$ cat src/rtl/cpu_pkg.sv
// cpu_pkg: shared widths and encodings for the memory arbiter
package cpu_pkg;
  localparam int AW = 4;
  localparam int DW = 8;
  typedef enum logic [1:0] {
    ST_IDLE   = 2'd0,
    ST_ACCESS = 2'd1,
    ST_DONE   = 2'd2
  } state_t;
  localparam logic OWN_A = 1'b0;
  localparam logic OWN_B = 1'b1;
endpackage

$ cat src/rtl/mem_arbiter_if.sv
// mem_arbiter_if: two requester ports plus the memory side of the arbiter
interface mem_arbiter_if #(
  parameter int AW = cpu_pkg::AW,
  parameter int DW = cpu_pkg::DW
) ();
  logic          a_req;
  logic          a_we;
  logic [AW-1:0] a_addr;
  logic [DW-1:0] a_wdata;
  logic          a_ack;
  logic [DW-1:0] a_rdata;
  logic          b_req;
  logic          b_we;
  logic [AW-1:0] b_addr;
  logic [DW-1:0] b_wdata;
  logic          b_ack;
  logic [DW-1:0] b_rdata;
  logic [AW-1:0] mem_address;
  logic [DW-1:0] mem_data_w;
  logic          mem_we;
  logic [DW-1:0] mem_data_r;
  modport master (
    output a_req, a_we, a_addr, a_wdata, b_req, b_we, b_addr, b_wdata, mem_data_r,
    input  a_ack, a_rdata, b_ack, b_rdata, mem_address, mem_data_w, mem_we
  );
  modport slave (
    input  a_req, a_we, a_addr, a_wdata, b_req, b_we, b_addr, b_wdata, mem_data_r,
    output a_ack, a_rdata, b_ack, b_rdata, mem_address, mem_data_w, mem_we
  );
endinterface

$ cat src/rtl/mem_arbiter_rr_arb2.sv
// rr_arb2: combinational two-way round-robin picker
module rr_arb2
  import cpu_pkg::*;
(
  input  logic req_a,
  input  logic req_b,
  input  logic last_grant,
  output logic grant_valid,
  output logic grant_owner
);
  always_comb begin
    grant_valid = req_a | req_b;
    grant_owner = (req_a & req_b) ? ~last_grant : (req_b ? OWN_B : OWN_A);
  end
endmodule

$ cat src/rtl/mem_arbiter.sv
// mem_arbiter: shares one memory between two req/ack ports, one access at a time
module mem_arbiter
  import cpu_pkg::*;
(
  input  logic         clk,
  input  logic         reset_n,
  mem_arbiter_if.slave bus,
  output logic [1:0]   dbg_state,
  output logic         dbg_owner
);
  state_t state, state_n;
  logic   owner;
  logic   grant_valid, grant_owner;
  rr_arb2 u_arb (
    .req_a      (bus.a_req),
    .req_b      (bus.b_req),
    .last_grant (owner),
    .grant_valid(grant_valid),
    .grant_owner(grant_owner)
  );
  always_comb begin
    state_n = state == ST_IDLE   ? (grant_valid ? ST_ACCESS : ST_IDLE) :
              state == ST_ACCESS ? ST_DONE : ST_IDLE;
  end
  always_ff @(posedge clk) begin
    if (!reset_n) state <= ST_IDLE;
    else state <= state_n;
  end
  // mem_we still holds the granted direction during ACCESS, so it selects the read capture
  always_ff @(posedge clk) begin
    if (!reset_n) begin
      owner           <= OWN_B;
      bus.mem_address <= '0;
      bus.mem_data_w  <= '0;
      bus.mem_we      <= 1'b0;
      bus.a_ack       <= 1'b0;
      bus.b_ack       <= 1'b0;
      bus.a_rdata     <= '0;
      bus.b_rdata     <= '0;
    end else begin
      if (state == ST_IDLE && grant_valid) begin
        owner           <= grant_owner;
        bus.mem_address <= grant_owner ? bus.b_addr : bus.a_addr;
        bus.mem_data_w  <= grant_owner ? bus.b_wdata : bus.a_wdata;
        bus.mem_we      <= grant_owner ? bus.b_we : bus.a_we;
      end
      if (state == ST_ACCESS) begin
        bus.mem_we <= 1'b0;
        bus.a_ack  <= owner == OWN_A;
        bus.b_ack  <= owner == OWN_B;
        if (!bus.mem_we && owner == OWN_A) bus.a_rdata <= bus.mem_data_r;
        if (!bus.mem_we && owner == OWN_B) bus.b_rdata <= bus.mem_data_r;
      end
      if (state == ST_DONE) begin
        bus.a_ack <= 1'b0;
        bus.b_ack <= 1'b0;
      end
    end
  end
  assign dbg_state = state;
  assign dbg_owner = owner;
endmodule

$ cat src/flat_wrapper.sv
// flat-port wrapper written by rule: the top's interface ports become plain ports
module mem_arbiter_flat import cpu_pkg::*;
  (clk, reset_n, dbg_state, dbg_owner, bus_a_req, bus_a_we, bus_a_addr, bus_a_wdata, bus_b_req, bus_b_we, bus_b_addr, bus_b_wdata, bus_mem_data_r, bus_a_ack, bus_a_rdata, bus_b_ack, bus_b_rdata, bus_mem_address, bus_mem_data_w, bus_mem_we);
  mem_arbiter_if #(.AW(4), .DW(8)) bus_i ();
  input  logic clk;
  input  logic reset_n;
  output logic [1:0] dbg_state;
  output logic dbg_owner;
  input wire logic [$bits(bus_i.a_req)-1:0] bus_a_req;
  input wire logic [$bits(bus_i.a_we)-1:0] bus_a_we;
  input wire logic [$bits(bus_i.a_addr)-1:0] bus_a_addr;
  input wire logic [$bits(bus_i.a_wdata)-1:0] bus_a_wdata;
  input wire logic [$bits(bus_i.b_req)-1:0] bus_b_req;
  input wire logic [$bits(bus_i.b_we)-1:0] bus_b_we;
  input wire logic [$bits(bus_i.b_addr)-1:0] bus_b_addr;
  input wire logic [$bits(bus_i.b_wdata)-1:0] bus_b_wdata;
  input wire logic [$bits(bus_i.mem_data_r)-1:0] bus_mem_data_r;
  output wire logic [$bits(bus_i.a_ack)-1:0] bus_a_ack;
  output wire logic [$bits(bus_i.a_rdata)-1:0] bus_a_rdata;
  output wire logic [$bits(bus_i.b_ack)-1:0] bus_b_ack;
  output wire logic [$bits(bus_i.b_rdata)-1:0] bus_b_rdata;
  output wire logic [$bits(bus_i.mem_address)-1:0] bus_mem_address;
  output wire logic [$bits(bus_i.mem_data_w)-1:0] bus_mem_data_w;
  output wire logic [$bits(bus_i.mem_we)-1:0] bus_mem_we;
  assign bus_i.a_req = bus_a_req;
  assign bus_i.a_we = bus_a_we;
  assign bus_i.a_addr = bus_a_addr;
  assign bus_i.a_wdata = bus_a_wdata;
  assign bus_i.b_req = bus_b_req;
  assign bus_i.b_we = bus_b_we;
  assign bus_i.b_addr = bus_b_addr;
  assign bus_i.b_wdata = bus_b_wdata;
  assign bus_i.mem_data_r = bus_mem_data_r;
  assign bus_a_ack = bus_i.a_ack;
  assign bus_a_rdata = bus_i.a_rdata;
  assign bus_b_ack = bus_i.b_ack;
  assign bus_b_rdata = bus_i.b_rdata;
  assign bus_mem_address = bus_i.mem_address;
  assign bus_mem_data_w = bus_i.mem_data_w;
  assign bus_mem_we = bus_i.mem_we;
  mem_arbiter u_core (.clk(clk), .reset_n(reset_n), .bus(bus_i), .dbg_state(dbg_state), .dbg_owner(dbg_owner));
endmodule
$ cat config.mk
export PLATFORM = ihp-sg13g2
export DESIGN_NAME = mem_arbiter_flat
export DESIGN_NICKNAME = d
export VERILOG_FILES = /design/src/rtl/cpu_pkg.sv /design/src/rtl/mem_arbiter_if.sv /design/src/rtl/mem_arbiter_rr_arb2.sv /design/src/rtl/mem_arbiter.sv /design/src/flat_wrapper.sv
export SDC_FILE = /design/constraint.sdc
export NUM_CORES = 1
export LEC_CHECK = 0
export BUFFER_PORTS_ARGS = -buffer_cell sg13g2_buf_4
export CORE_MARGIN = 35
export CORE_UTILIZATION = 47
export CTS_BUF_LIST = sg13g2_buf_8
export CTS_CLUSTER_SIZE = 6
export DETAILED_ROUTE_END_ITERATION = 8
export PLACE_DENSITY = 0.82
export SLEW_MARGIN = 20
export SYNTH_ARGS = -nofsm -noshare
export SYNTH_HDL_FRONTEND = slang
export SYNTH_SLANG_ARGS = --single-unit
$ cat constraint.sdc
create_clock -name clk -period 0.86 [get_ports clk]
set_input_delay 0.086 -clock clk [delete_from_list [all_inputs] [get_ports clk]]
set_output_delay 0.086 -clock clk [all_outputs]
set_load 0.005 [all_outputs]
Yosys cells after proc, flatten, opt, wreduce, memory -nomap -nowiden
Cells that the tools add are included.
{"block": "op_classes", "magnitude_cmp": 0, "div_mod_pow": 0, "shifts": 0, "add_sub_neg": 0, "eq_ne": 2, "mux": 8, "reduce_logical": 9, "multipliers": 0, "bitwise": 4}
{"operator": "8-bit two-way mux", "n": 1}
{"operator": "1-bit two-way mux", "n": 4}
{"operator": "2-bit two-way mux", "n": 2}
{"operator": "4-bit two-way mux", "n": 1}
{"operator": "2-bit AND reduction", "n": 2}
{"operator": "2-bit OR reduction", "n": 2}
{"operator": "1-bit logical AND", "n": 3}
{"operator": "2-bit by 1-bit == test with 1-bit output, second input constant", "n": 1}
{"operator": "2-bit == test, second input constant", "n": 1}
{"operator": "2-bit logical NOT", "n": 1}
{"operator": "1-bit inverter", "n": 2}
{"operator": "1-bit AND", "n": 1}
{"operator": "1-bit logical NOT", "n": 1}
{"operator": "1-bit bitwise OR", "n": 1}
{"block": "word_totals", "regBits": 34, "latchBits": 0, "mem_bits_rw": 0, "mem_bits_ro": 0, "n_memories": 0}

Logic depth before layout (Yosys ltp)
Gate-level depths: netlist of run 1.
{"block": "logic_depth", "ltp_word": 3, "mapped_depth": 5, "ltp_nobuf": 3}

By module
A second synthesis of run 1 with hierarchy kept.
{"block": "unflattened", "cells_unflattened": 162, "area_unflattened_um2": 3111.7}
{"module": "mem_arbiter", "n_inst": 1, "area_per_inst_um2": 3088.1, "cells_each": 159, "seq_area_each_um2": 1665.6}
{"module": "rr_arb2", "n_inst": 1, "area_per_inst_um2": 23.6, "cells_each": 3, "seq_area_each_um2": 0.0}

Least setup slack after synthesis of run 1
No wires, ideal clock.
{"block": "synth_path", "path_type": "flip-flop to flip-flop", "from": "register u_core.state[1] (netlist: u_core.dbg_state[1])", "to": "register u_core.bus.a_rdata[1] (netlist name)", "setup_time_ps": 122, "t_arrival_ps": 782, "slack_ps": -44, "stages_incl_launch_ff": 4, "path_cell_list": "dfrbpq_1 nand2b_2 nor3_2 mux2_1"}
{"block": "synth_between", "elab_chain_cells": 2}
{"item": "start: declaration", "line_no": "mem_arbiter.sv:11", "source": "state_t state, state_n;"}
{"item": "start signal: assignment", "line_no": "mem_arbiter.sv:27", "source": "else state <= state_n;"}
{"item": "2-bit by 1-bit == test with 1-bit output", "line_no": "mem_arbiter.sv:47", "source": "if (state == ST_ACCESS) begin"}
{"item": "2-bit AND reduction (no source line)"}
Every way passes these cells.
A chain may end at the register's enable or synchronous reset.

Worst setup path in the final report of run 1
{"block": "layout_path", "from": "register u_core.state[1] (netlist: u_core.dbg_state[1])", "to": "register u_core.bus.a_rdata[7] (netlist name)"}
{"block": "layout_between", "elab_chain_cells": 2}
{"item": "2-bit by 1-bit == test with 1-bit output", "line_no": "mem_arbiter.sv:47"}
{"item": "2-bit AND reduction (no source line)"}
Every way passes these cells.

==> flow_metrics.env, run 1 <==
export IMPL_initial_utilization_pct=49.3
export IMPL_htree_levels=3
export IMPL_grt_overflow_total=0
export IMPL_grt_pass1_vias=1822
export IMPL_crit_type="flop to flop"
export IMPL_yosysTopAreaCell="dfrbpq_1"
export IMPL_reg2reg_depth=4
export IMPL_ant_nets=0
export IMPL_drt_initial_drc_count=81
export IMPL_io_pins=72
export IMPL_cts_made_buffers=9
export IMPL_hp_class="primary input to flop"
export IMPL_cp_buffers_inverters=1
export IMPL_worstHoldPathCells=3
export IMPL_p_per_area_nw_per_um2=851
export IMPL_crit_chain="nand2b_2 > nor3_2 > buf_8 > mux2_1"
export IMPL_drt_total_wl_mm=8.56
export IMPL_yosysMostFrequentCell="and2_1"
export IMPL_nWellTaps=0
export IMPL_globalRoutemetal4Util_pct=0
export IMPL_yosys_area_share_xor_xnor_pct=0.449
export IMPL_synth_compound_area_share_pct=16.3
export IMPL_cts_tree="built"
export IMPL_cap_violations=0
export IMPL_synth_warnings=1
export IMPL_synthesis_area_um2=3230
export IMPL_slowest_delay_ns=0.21
export IMPL_setup_tns_ns=0
export IMPL_path_clk_slew_ns=0.03
export IMPL_ir_drop_v=0.00827
export IMPL_rsz0062_at_grt="yes"
export IMPL_regArea_um2=1670
export IMPL_grt_total_usage_pct=5.07
export IMPL_synth_avg_cell_area_um2=17.9
export IMPL_fin_area_um2=4960
export IMPL_slowest_stage="dfrbpq_2"
export IMPL_vias=1628
export IMPL_antenna_found_initial=0
export IMPL_via_per_inst=5.12
export IMPL_fanout_violations=0
export IMPL_clock_sinks=34
export IMPL_grt_pass1_wl_mm=12.9
export IMPL_drtPass1Iterations=4
export IMPL_nets=351
export IMPL_n_antenna_cell=0
export IMPL_tightestPinTransition_ns=0.167
export IMPL_slew_headroom_pct=93.4
export IMPL_fin_skew_ns=0.00336
export IMPL_holdPathEnd="u_core.bus.mem_we"
export IMPL_worst_setup_path_end_kind="flop"
export IMPL_drv_slew=0
export IMPL_core_area_um2=6550
export IMPL_setup_viol=0
export IMPL_synth_comb_area_leader="compound AO/OA/AOI/OAI gates"
export IMPL_startpoint_type="flop"
export IMPL_crit_family="simple AND/OR/NAND/NOR gates"
export IMPL_rrSetupSlack_ns=0.03
export IMPL_ys_types=20
export IMPL_dpl_cell_area_um2=4660
export IMPL_min_from="bus_a_we"
export IMPL_port_buffers=71
export IMPL_synthCells=180
export IMPL_yosys_top_cells_count="38 x and2_1, 34 x dfrbpq_1, 26 x a221oi_1"
export IMPL_layout_drive_gt1_share_pct=32.4
export IMPL_grt_max_degree=9
export IMPL_synth_ff_type="dfrbpq_1"
export IMPL_cp_data_arrival_time_ns=0.87
export IMPL_max_clock_freq_mhz=1210
export IMPL_p_leak_nw=141
export IMPL_synthTopCellsByArea="dfrbpq_1 52%, a221oi_1 12%, and2_1 11%"
export IMPL_synth_mux_area_share_pct=8.99
export IMPL_gp_congestion=0.536
export IMPL_wl_per_cell_um=26.9
export IMPL_multi_input_area_um2=1340
export IMPL_die_height_um=153
export IMPL_metal2_usage_pct=12.8
export IMPL_dieWidth_um=153
export IMPL_status="completed"
export IMPL_fin_crit_sh_pct=96.2
export IMPL_syn_to_final_growth_pct=53.6
export IMPL_hold_viol_final=0
export IMPL_hpwl_mm=7.21
export IMPL_fin_util_pct=75.7
export IMPL_clk_latency_ns=0.17
export IMPL_post_route_min_period_ns=0.828
export IMPL_synth_top_area_share_pct=51.6
export IMPL_cts_root_buf="buf_8"
export IMPL_synth_seq_area_share_pct=51.6
export IMPL_drcViolationCount=0
export IMPL_synth_seq_cells=34
export IMPL_grt_most_used_layer="Metal2"
export IMPL_fill_cells=299
export IMPL_worst_ep_required_time_ns=0.91
export IMPL_synth_simple_area_share_pct=15.3
export IMPL_dieArea_um2=23400
export IMPL_cts_buffer_depth=2
export IMPL_crit_fanout=8
export IMPL_globalRoutemetal3Util_pct=7.94
export IMPL_r2r_start="u_core.dbg_state[1]"
export IMPL_worstReg2RegEnd="u_core.bus.a_rdata[7]"
export IMPL_num_rows=21
[cells by family after synthesis]
group,after synthesis
xor+xnor,1
other cells,1
simple gates,54
mux,16
compound gates,42
buf+inv,32
flops,34
[layout make-up]
cell class,count,share of cell area (%)
Multi-Input combinational cell,113,27.0
Inverter,17,1.90
Sequential cell,34,33.7
Clock buffer,9,4.28
Tie cell,34,4.97
Timing Repair Buffer,104,27.5
Clock inverter,7,0.768
[worst reg2reg max path, stage delays in order, from the launching register on]
cell	delay, ns
dfrbpq_2	0.21
nand2b_2	0.13
nor3_2	0.10
buf_8	0.11
mux2_1	0.16
[placed cells by master (no fill, tap or decap)]
| cell type | n |
|---|---|
| dfrbpq_2 | 2 |
| dfrbpq_1 | 32 |
| nor2_1 | 5 |
| nor3_2 | 1 |
| nand3_1 | 3 |
| xnor2_1 | 1 |
| nor2_2 | 1 |
| tiehi | 34 |
| nand2_1 | 1 |
| inv_2 | 1 |
| buf_2 | 7 |
| a221oi_1 | 26 |
| buf_8 | 13 |
| nor2b_2 | 1 |
| and2_1 | 38 |
| mux2_1 | 16 |
| inv_1 | 23 |
| a22oi_1 | 2 |
| buf_1 | 20 |
| buf_4 | 73 |
| nand2_2 | 1 |
| or2_2 | 1 |
| o21ai_1 | 14 |
| nand2b_2 | 2 |
[metal layers]
layer | vias up | share of wire [%] | routed length (um)
Metal5 | - | 0 | 0
Metal4 | 0 | 0.72 | 62
Metal3 | 15 | 41 | 3490
Metal2 | 710 | 58 | 5000
Metal1 | 903 | - | -
[worst max-delay path by stage]
stage                        startpoint                        end  slack (ns)  cells after the start
finish              u_core.dbg_state[1]      u_core.bus.a_rdata[7]        0.03                      4
global route        u_core.dbg_state[1]   u_core.bus.mem_data_w[1]      -0.009                      4
CTS                 u_core.dbg_state[0]  u_core.bus.mem_address[3]       0.009                      4
detailed placement  u_core.dbg_state[1]      u_core.bus.a_rdata[7]        0.02                      4
global placement    u_core.dbg_state[0]   u_core.bus.mem_data_w[4]        0.04                      4
floorplan           u_core.dbg_state[1]      u_core.bus.a_rdata[1]       -0.04                      3
[flip-flops by register name, summed over array words and instances (netlist names)]
name                    cells
u_core.bus.a_ack            1
u_core.bus.a_rdata          8
u_core.bus.b_ack            1
u_core.bus.b_rdata          8
u_core.bus.mem_address      4
u_core.bus.mem_data_w       8
u_core.bus.mem_we           1
u_core.dbg_owner            1
u_core.dbg_state            2
[metrics by stage]
stage	power (W)	hold slack [ns]	std cells	worst slack, ns
finish	0.00422	0.0995	318	0.0324
global route	0.00439	0.0927	318	-0.00894
CTS	0.00424	0.0923	315	0.00852
detailed placement	0.00299	0.272	299	0.0174
global placement	0.00298	0.271	299	0.0445
floorplan	0.00264	0.199	213	-0.0407
[power by group]
part	switching (W)	internal (W)
registers	0.0000458	0.00229
logic	0.000275	0.000376
clock network	0.000442	0.000791
[what timing repair did]
action,CTS,global route
endpoints found under the hold margin,0,0
resized for setup,0,7
endpoints found under the setup margin,0,26
setup buffers,0,3
hold buffers,0,0
Note: power is estimated with default switching activity, not from simulation.
==> run 2: changes to the inputs <==
Settings changed: ABC_AREA from default to 1, PLACE_DENSITY 0.82 to 0.81.
==> flow_metrics.env, run 2 <==
export IMPL_crit_fanout=8
export IMPL_grt_overflow_total=0
export IMPL_nets=385
export IMPL_synthesis_area_um2=3260
export IMPL_antenna_found_initial=0
export IMPL_clock_sinks=34
export IMPL_grt_total_usage_pct=4.95
export IMPL_wl_metal4_um=105
export IMPL_grt_max_degree=9
export IMPL_stdcell_count=351
export IMPL_startpoint_type="flop"
export IMPL_port_buffers=71
export IMPL_p_per_area_nw_per_um2=864
export IMPL_reg_top3="u_core.bus.a_rdata (8), u_core.bus.b_rdata (8), u_core.bus.mem_data_w (8)"
export IMPL_initial_utilization_pct=49.4
export IMPL_gp_congestion=0.534
export IMPL_die_height_um=153
export IMPL_ys_types=21
export IMPL_synth_warnings=1
export IMPL_place_inst=332
export IMPL_setup_tns_ns=0
export IMPL_wl_metal3_mm=3.79
export IMPL_wl_per_cell_um=24.3
export IMPL_num_rows=21
export IMPL_drt_initial_drc_count=121
export IMPL_cts_tree="built"
export IMPL_max_clock_freq_mhz=1220
export IMPL_cts_buffer_depth=2
export IMPL_drv_slew=0
export IMPL_drtPass1Iterations=4
export IMPL_clk_latency_ns=0.17
export IMPL_post_route_min_period_ns=0.819
export IMPL_drt_metal2_wl_mm=4.63
export IMPL_status="completed"
export IMPL_synth_seq_area_share_pct=51.1
export IMPL_cap_violations=0
export IMPL_path_clk_slew_ns=0.03
export IMPL_crit_type="flop to flop"
export IMPL_synthCells=215
export IMPL_fanout_violations=0
export IMPL_synth_ff_type="dfrbpq_1"
export IMPL_dieWidth_um=153
export IMPL_synth_avg_cell_area_um2=15.1
export IMPL_drcViolationCount=0
export IMPL_slew_headroom_pct=93.7
export IMPL_htree_levels=3
export IMPL_via_per_inst=4.89
export IMPL_p_leak_nw=139
export IMPL_worst_setup_path_end_kind="flop"
export IMPL_worst_ep_required_time_ns=0.91
export IMPL_fin_total_pwr_w=0.00432
export IMPL_yosysTopAreaCell="dfrbpq_1"
export IMPL_yosys_top_cells_count="34 x dfrbpq_1, 30 x nand3_1, 26 x nor2_1"
export IMPL_cp_data_arrival_time_ns=0.87
export IMPL_synth_top_area_share_pct=51.1
export IMPL_yosysMostFrequentCell="dfrbpq_1"
export IMPL_fin_skew_ns=0.00226
export IMPL_io_pins=72
export IMPL_core_area_um2=6590
export IMPL_layout_common_cells="75 x buf_4, 34 x tiehi, 31 x dfrbpq_1"
export IMPL_grt_pass1_wl_mm=12.7
export IMPL_nWellTaps=0
export IMPL_layout_commonest_cell="buf_4"
export IMPL_tightestPinTransition_ns=0.159
export IMPL_n_antenna_cell=0
export IMPL_drt_total_wl_mm=8.53
export IMPL_fin_crit_sh_pct=95.2
export IMPL_ir_drop_v=0.0108
export IMPL_fin_hold_ws_ns=0.0964
export IMPL_syn_to_final_growth_pct=53.5
export IMPL_dieArea_um2=23500
export IMPL_grt_pass1_vias=1796
export IMPL_setup_viol=0
export IMPL_hpwl_mm=7.11
export IMPL_cts_made_buffers=9
export IMPL_synthTopCellsByArea="dfrbpq_1 51%, nand3_1 8.4%, nor2b_1 6.1%"
export IMPL_rsz0062_at_grt="yes"
export IMPL_cts_root_buf="buf_8"
export IMPL_cts_hold_buf=0
export IMPL_hp_class="primary input to flop"
export IMPL_synth_seq_cells=34
export IMPL_vias=1715
export IMPL_layout_drive_gt1_share_pct=35.3
export IMPL_ant_nets=0
export IMPL_hold_viol_final=0
run 2: cell types whose count changed after synthesis, moves of 3 or more:
cell	previous run	this run
nand3_1	3	30
a221oi_1	26	0
nor2_2	0	7
and2_1	38	1
mux2_1	16	0
nor2_1	6	26
nor2b_1	1	22
nand2_1	2	25
buf_1	6	3
a21oi_1	0	10
nand2_2	0	10
inv_1	16	12
buf_2	7	4
nand2b_1	0	8
run 2: worst max-delay path: stages, from the launching register on:
cell and delay [ns]:
dfrbpq_2 0.21, inv_8 0.03, nor3_2 0.14, nand2_2 0.07
buf_4 0.10, nand2b_1 0.04, nor2b_1 0.10
run 2: metrics by stage:
stage	util (%)	instance area, um2	setup WS, ns
3_5_place_dp	69.8	4600	-0.0435
5_1_grt	75.8	5000	-0.00290
2_1_floorplan	-	3500	0.0273
3_3_place_gp	69.8	4600	-0.0186
6_report	75.8	5000	0.0409
4_1_cts	74.5	4910	0.0100
run 2: kinds of logic (layout without fill, tap and decap cells):
| kind of cell | Yosys count | in the layout | synth area share (%) |
|---|---|---|---|
| compound gates | 24 | 24 | 6.69 |
| buf+inv | 25 | 128 | 7.02 |
| other cells | 1 | 34 | 0.223 |
| flops | 34 | 34 | 51.1 |
| simple gates | 131 | 131 | 34.9 |
run 2: per-layer routing:
layer   part of all wire (%)  up-vias  GRT usage (%)
Metal5                     0        -              0
Metal4                   1.2        0              0
Metal3                    44       20           8.05
Metal2                    54      746           12.1
Metal1                     -      949              -
run 2: path summary, 6_finish.rpt:
path | from | to | slack, ns | depth (start not counted)
worst min-delay path | reset_n | u_core.dbg_owner | 0.1 | 2
worst max register to register | u_core.dbg_state[0] | u_core.bus.a_rdata[1] | 0.04 | 6
worst min register to register | u_core.bus.b_rdata[4] | u_core.bus.b_rdata[4] | 0.30 | 2
worst max-delay path | u_core.dbg_state[0] | u_core.bus.a_rdata[1] | 0.04 | 6
run 2: layout make-up:
cell class,count,area (um2)
tie,34,247
inverter,14,94.3
clock buffer,9,212
timing repair buffer,99,1370
fill,315,1590
multi-input combinational,155,1370
clock inverter,6,32.7
sequential,34,1670
run 2: repair_timing:
| action | 4_1_cts | 5_1_grt |
|---|---|---|
| setup buffers | 1 | 3 |
| cloned | 0 | 0 |
| resized for setup | 9 | 14 |
| endpoints found under the setup margin | 27 | 21 |
| pin swaps | 0 | 1 |
run 2: where the power goes:
part	switching [W]	internal (W)
Combinational	0.000313	0.000412
Clock	0.000449	0.000787
Sequential	0.0000535	0.00230
Total	0.000816	0.00350
==> run 3: changes to the inputs <==
Settings changed: SETUP_SLACK_MARGIN from default to 0.1.
==> flow_metrics.env, run 3 (synthesis gave the netlist of run 2 again) <==
export IMPL_gp_congestion=0.542
export IMPL_antenna_found_initial=0
export IMPL_grt_overflow_total=0
export IMPL_post_route_min_period_ns=0.870
export IMPL_drt_metal2_wl_mm=5.14
export IMPL_worst_ep_required_time_ns=0.90
export IMPL_layout_drive_gt1_share_pct=43.3
export IMPL_drcViolationCount=0
export IMPL_worst_setup_path_end_kind="flop"
export IMPL_grt_most_used_layer="Metal2"
export IMPL_num_rows=21
export IMPL_worst_slack_ns=-0.0104
export IMPL_crit_path_start="u_core.dbg_owner"
export IMPL_path_clk_slew_ns=0.03
export IMPL_place_inst=328
export IMPL_dieArea_um2=23500
export IMPL_p_leak_nw=136
export IMPL_ant_nets=0
export IMPL_setup_viol=6
export IMPL_drt_initial_drc_count=105
export IMPL_stdcell_count=363
export IMPL_drtPass1Iterations=4
export IMPL_nets=396
export IMPL_status="finished, violations left"
export IMPL_rsz0062_at_grt="yes"
export IMPL_via_per_inst=4.85
export IMPL_tightestPinTransition_ns=0.234
export IMPL_htree_levels=3
export IMPL_vias=1762
export IMPL_wl_per_cell_um=25.0
export IMPL_grt_pass1_vias=1768
export IMPL_cp_data_arrival_time_ns=0.91
export IMPL_fanout_violations=0
export IMPL_slew_headroom_pct=90.7
export IMPL_crit_fanout=7
export IMPL_syn_to_final_growth_pct=60.9
export IMPL_n_antenna_cell=0
export IMPL_startpoint_type="flop"
export IMPL_min_from="bus_mem_data_r[3]"
export IMPL_initial_utilization_pct=49.4
export IMPL_metal2_usage_pct=13.0
export IMPL_hp_class="primary input to flop"
export IMPL_r2r_start="u_core.dbg_owner"
export IMPL_globalRoutemetal4Util_pct=0
export IMPL_cts_tree="built"
export IMPL_clock_sinks=34
export IMPL_core_area_um2=6590
export IMPL_p_per_area_nw_per_um2=845
export IMPL_drv_slew=0
export IMPL_cts_made_buffers=9
export IMPL_hpwl_mm=6.92
export IMPL_violations="negative setup slack"
export IMPL_crit_type="flop to flop"
export IMPL_dieWidth_um=153
export IMPL_wl_metal4_um=151
export IMPL_fin_util_pct=79.5
export IMPL_cts_buffer_depth=2
export IMPL_io_pins=72
export IMPL_fin_skew_ns=0.00304
export IMPL_reg_top3="u_core.bus.a_rdata (8), u_core.bus.b_rdata (8), u_core.bus.mem_data_w (8)"
export IMPL_die_height_um=153
export IMPL_globalRoutemetal3Util_pct=7.82
export IMPL_wl_metal3_mm=3.79
export IMPL_drt_total_wl_mm=9.08
export IMPL_cts_root_buf="buf_8"
export IMPL_layout_commonest_cell="buf_4"
export IMPL_grt_total_usage_pct=5.07
export IMPL_hold_viol_final=0
export IMPL_layout_common_cells="74 x buf_4, 34 x tiehi, 31 x dfrbpq_1"
export IMPL_clk_latency_ns=0.17
export IMPL_ir_drop_v=0.00820
export IMPL_max_clock_freq_mhz=1150
export IMPL_port_buffers=71
export IMPL_setup_tns_ns=-0.0366
export IMPL_nWellTaps=0
export IMPL_cap_violations=0
export IMPL_fin_crit_sh_pct=101
export IMPL_grt_pass1_wl_mm=12.9
export IMPL_cts_hold_buf=0
export IMPL_grt_max_degree=9
-- run 3: what timing repair did --
item                       4_1_cts  5_1_grt
pin swaps                       17       14
setup buffers                   10        9
setup endpoints to repair       34       32
resized for setup               38       22
-- run 3: critical path, cell delays in order, from the launching register on --
cell and delay, ns:
dfrbpq_2 0.21, nor2b_2 0.18, nand2_2 0.15, buf_2 0.12, nand2_2 0.03, a21oi_1 0.05
-- run 3: final cells by class --
class	count	area, um2
Clock buffer	9	212
Clock inverter	7	38.1
Sequential cell	34	1670
Multi-Input combinational cell	155	1490
Timing Repair Buffer	110	1480
Fill cell	267	1350
Inverter	14	107
Tie cell	34	247
-- run 3: metrics by stage --
step | hold WS, ns | area, um2 | total power (W) | worst slack, ns
2_1_floorplan | 0.173 | 3500 | 0.00268 | 0.0538
3_3_place_gp | 0.272 | 4550 | 0.00299 | 0.0271
3_5_place_dp | 0.275 | 4550 | 0.00301 | 0.00245
4_1_cts | 0.0917 | 5050 | 0.00438 | 0.0325
5_1_grt | 0.0993 | 5240 | 0.00460 | -0.0699
6_report | 0.105 | 5240 | 0.00443 | -0.0104
-- run 3: worst paths after layout --
kind	cells after the start	endpoint	slack, ns
hold reg to reg	2	u_core.bus.b_rdata[2]	0.30
setup reg to reg	5	u_core.bus.b_rdata[2]	-0.01
hold / removal	3	u_core.bus.b_rdata[3]	0.11
setup / recovery	5	u_core.bus.b_rdata[2]	-0.01
-- run 3: layer usage --
layer | up-vias | share of wire (%)
Metal5 | - | 0
Metal4 | 0 | 1.7
Metal3 | 27 | 42
Metal2 | 765 | 57
Metal1 | 970 | -
-- run 3: power breakdown --
| group | switching, W | internal [W] |
|---|---|---|
| Combinational | 0.000356 | 0.000460 |
| Sequential | 0.0000592 | 0.00230 |
| Clock | 0.000460 | 0.000791 |
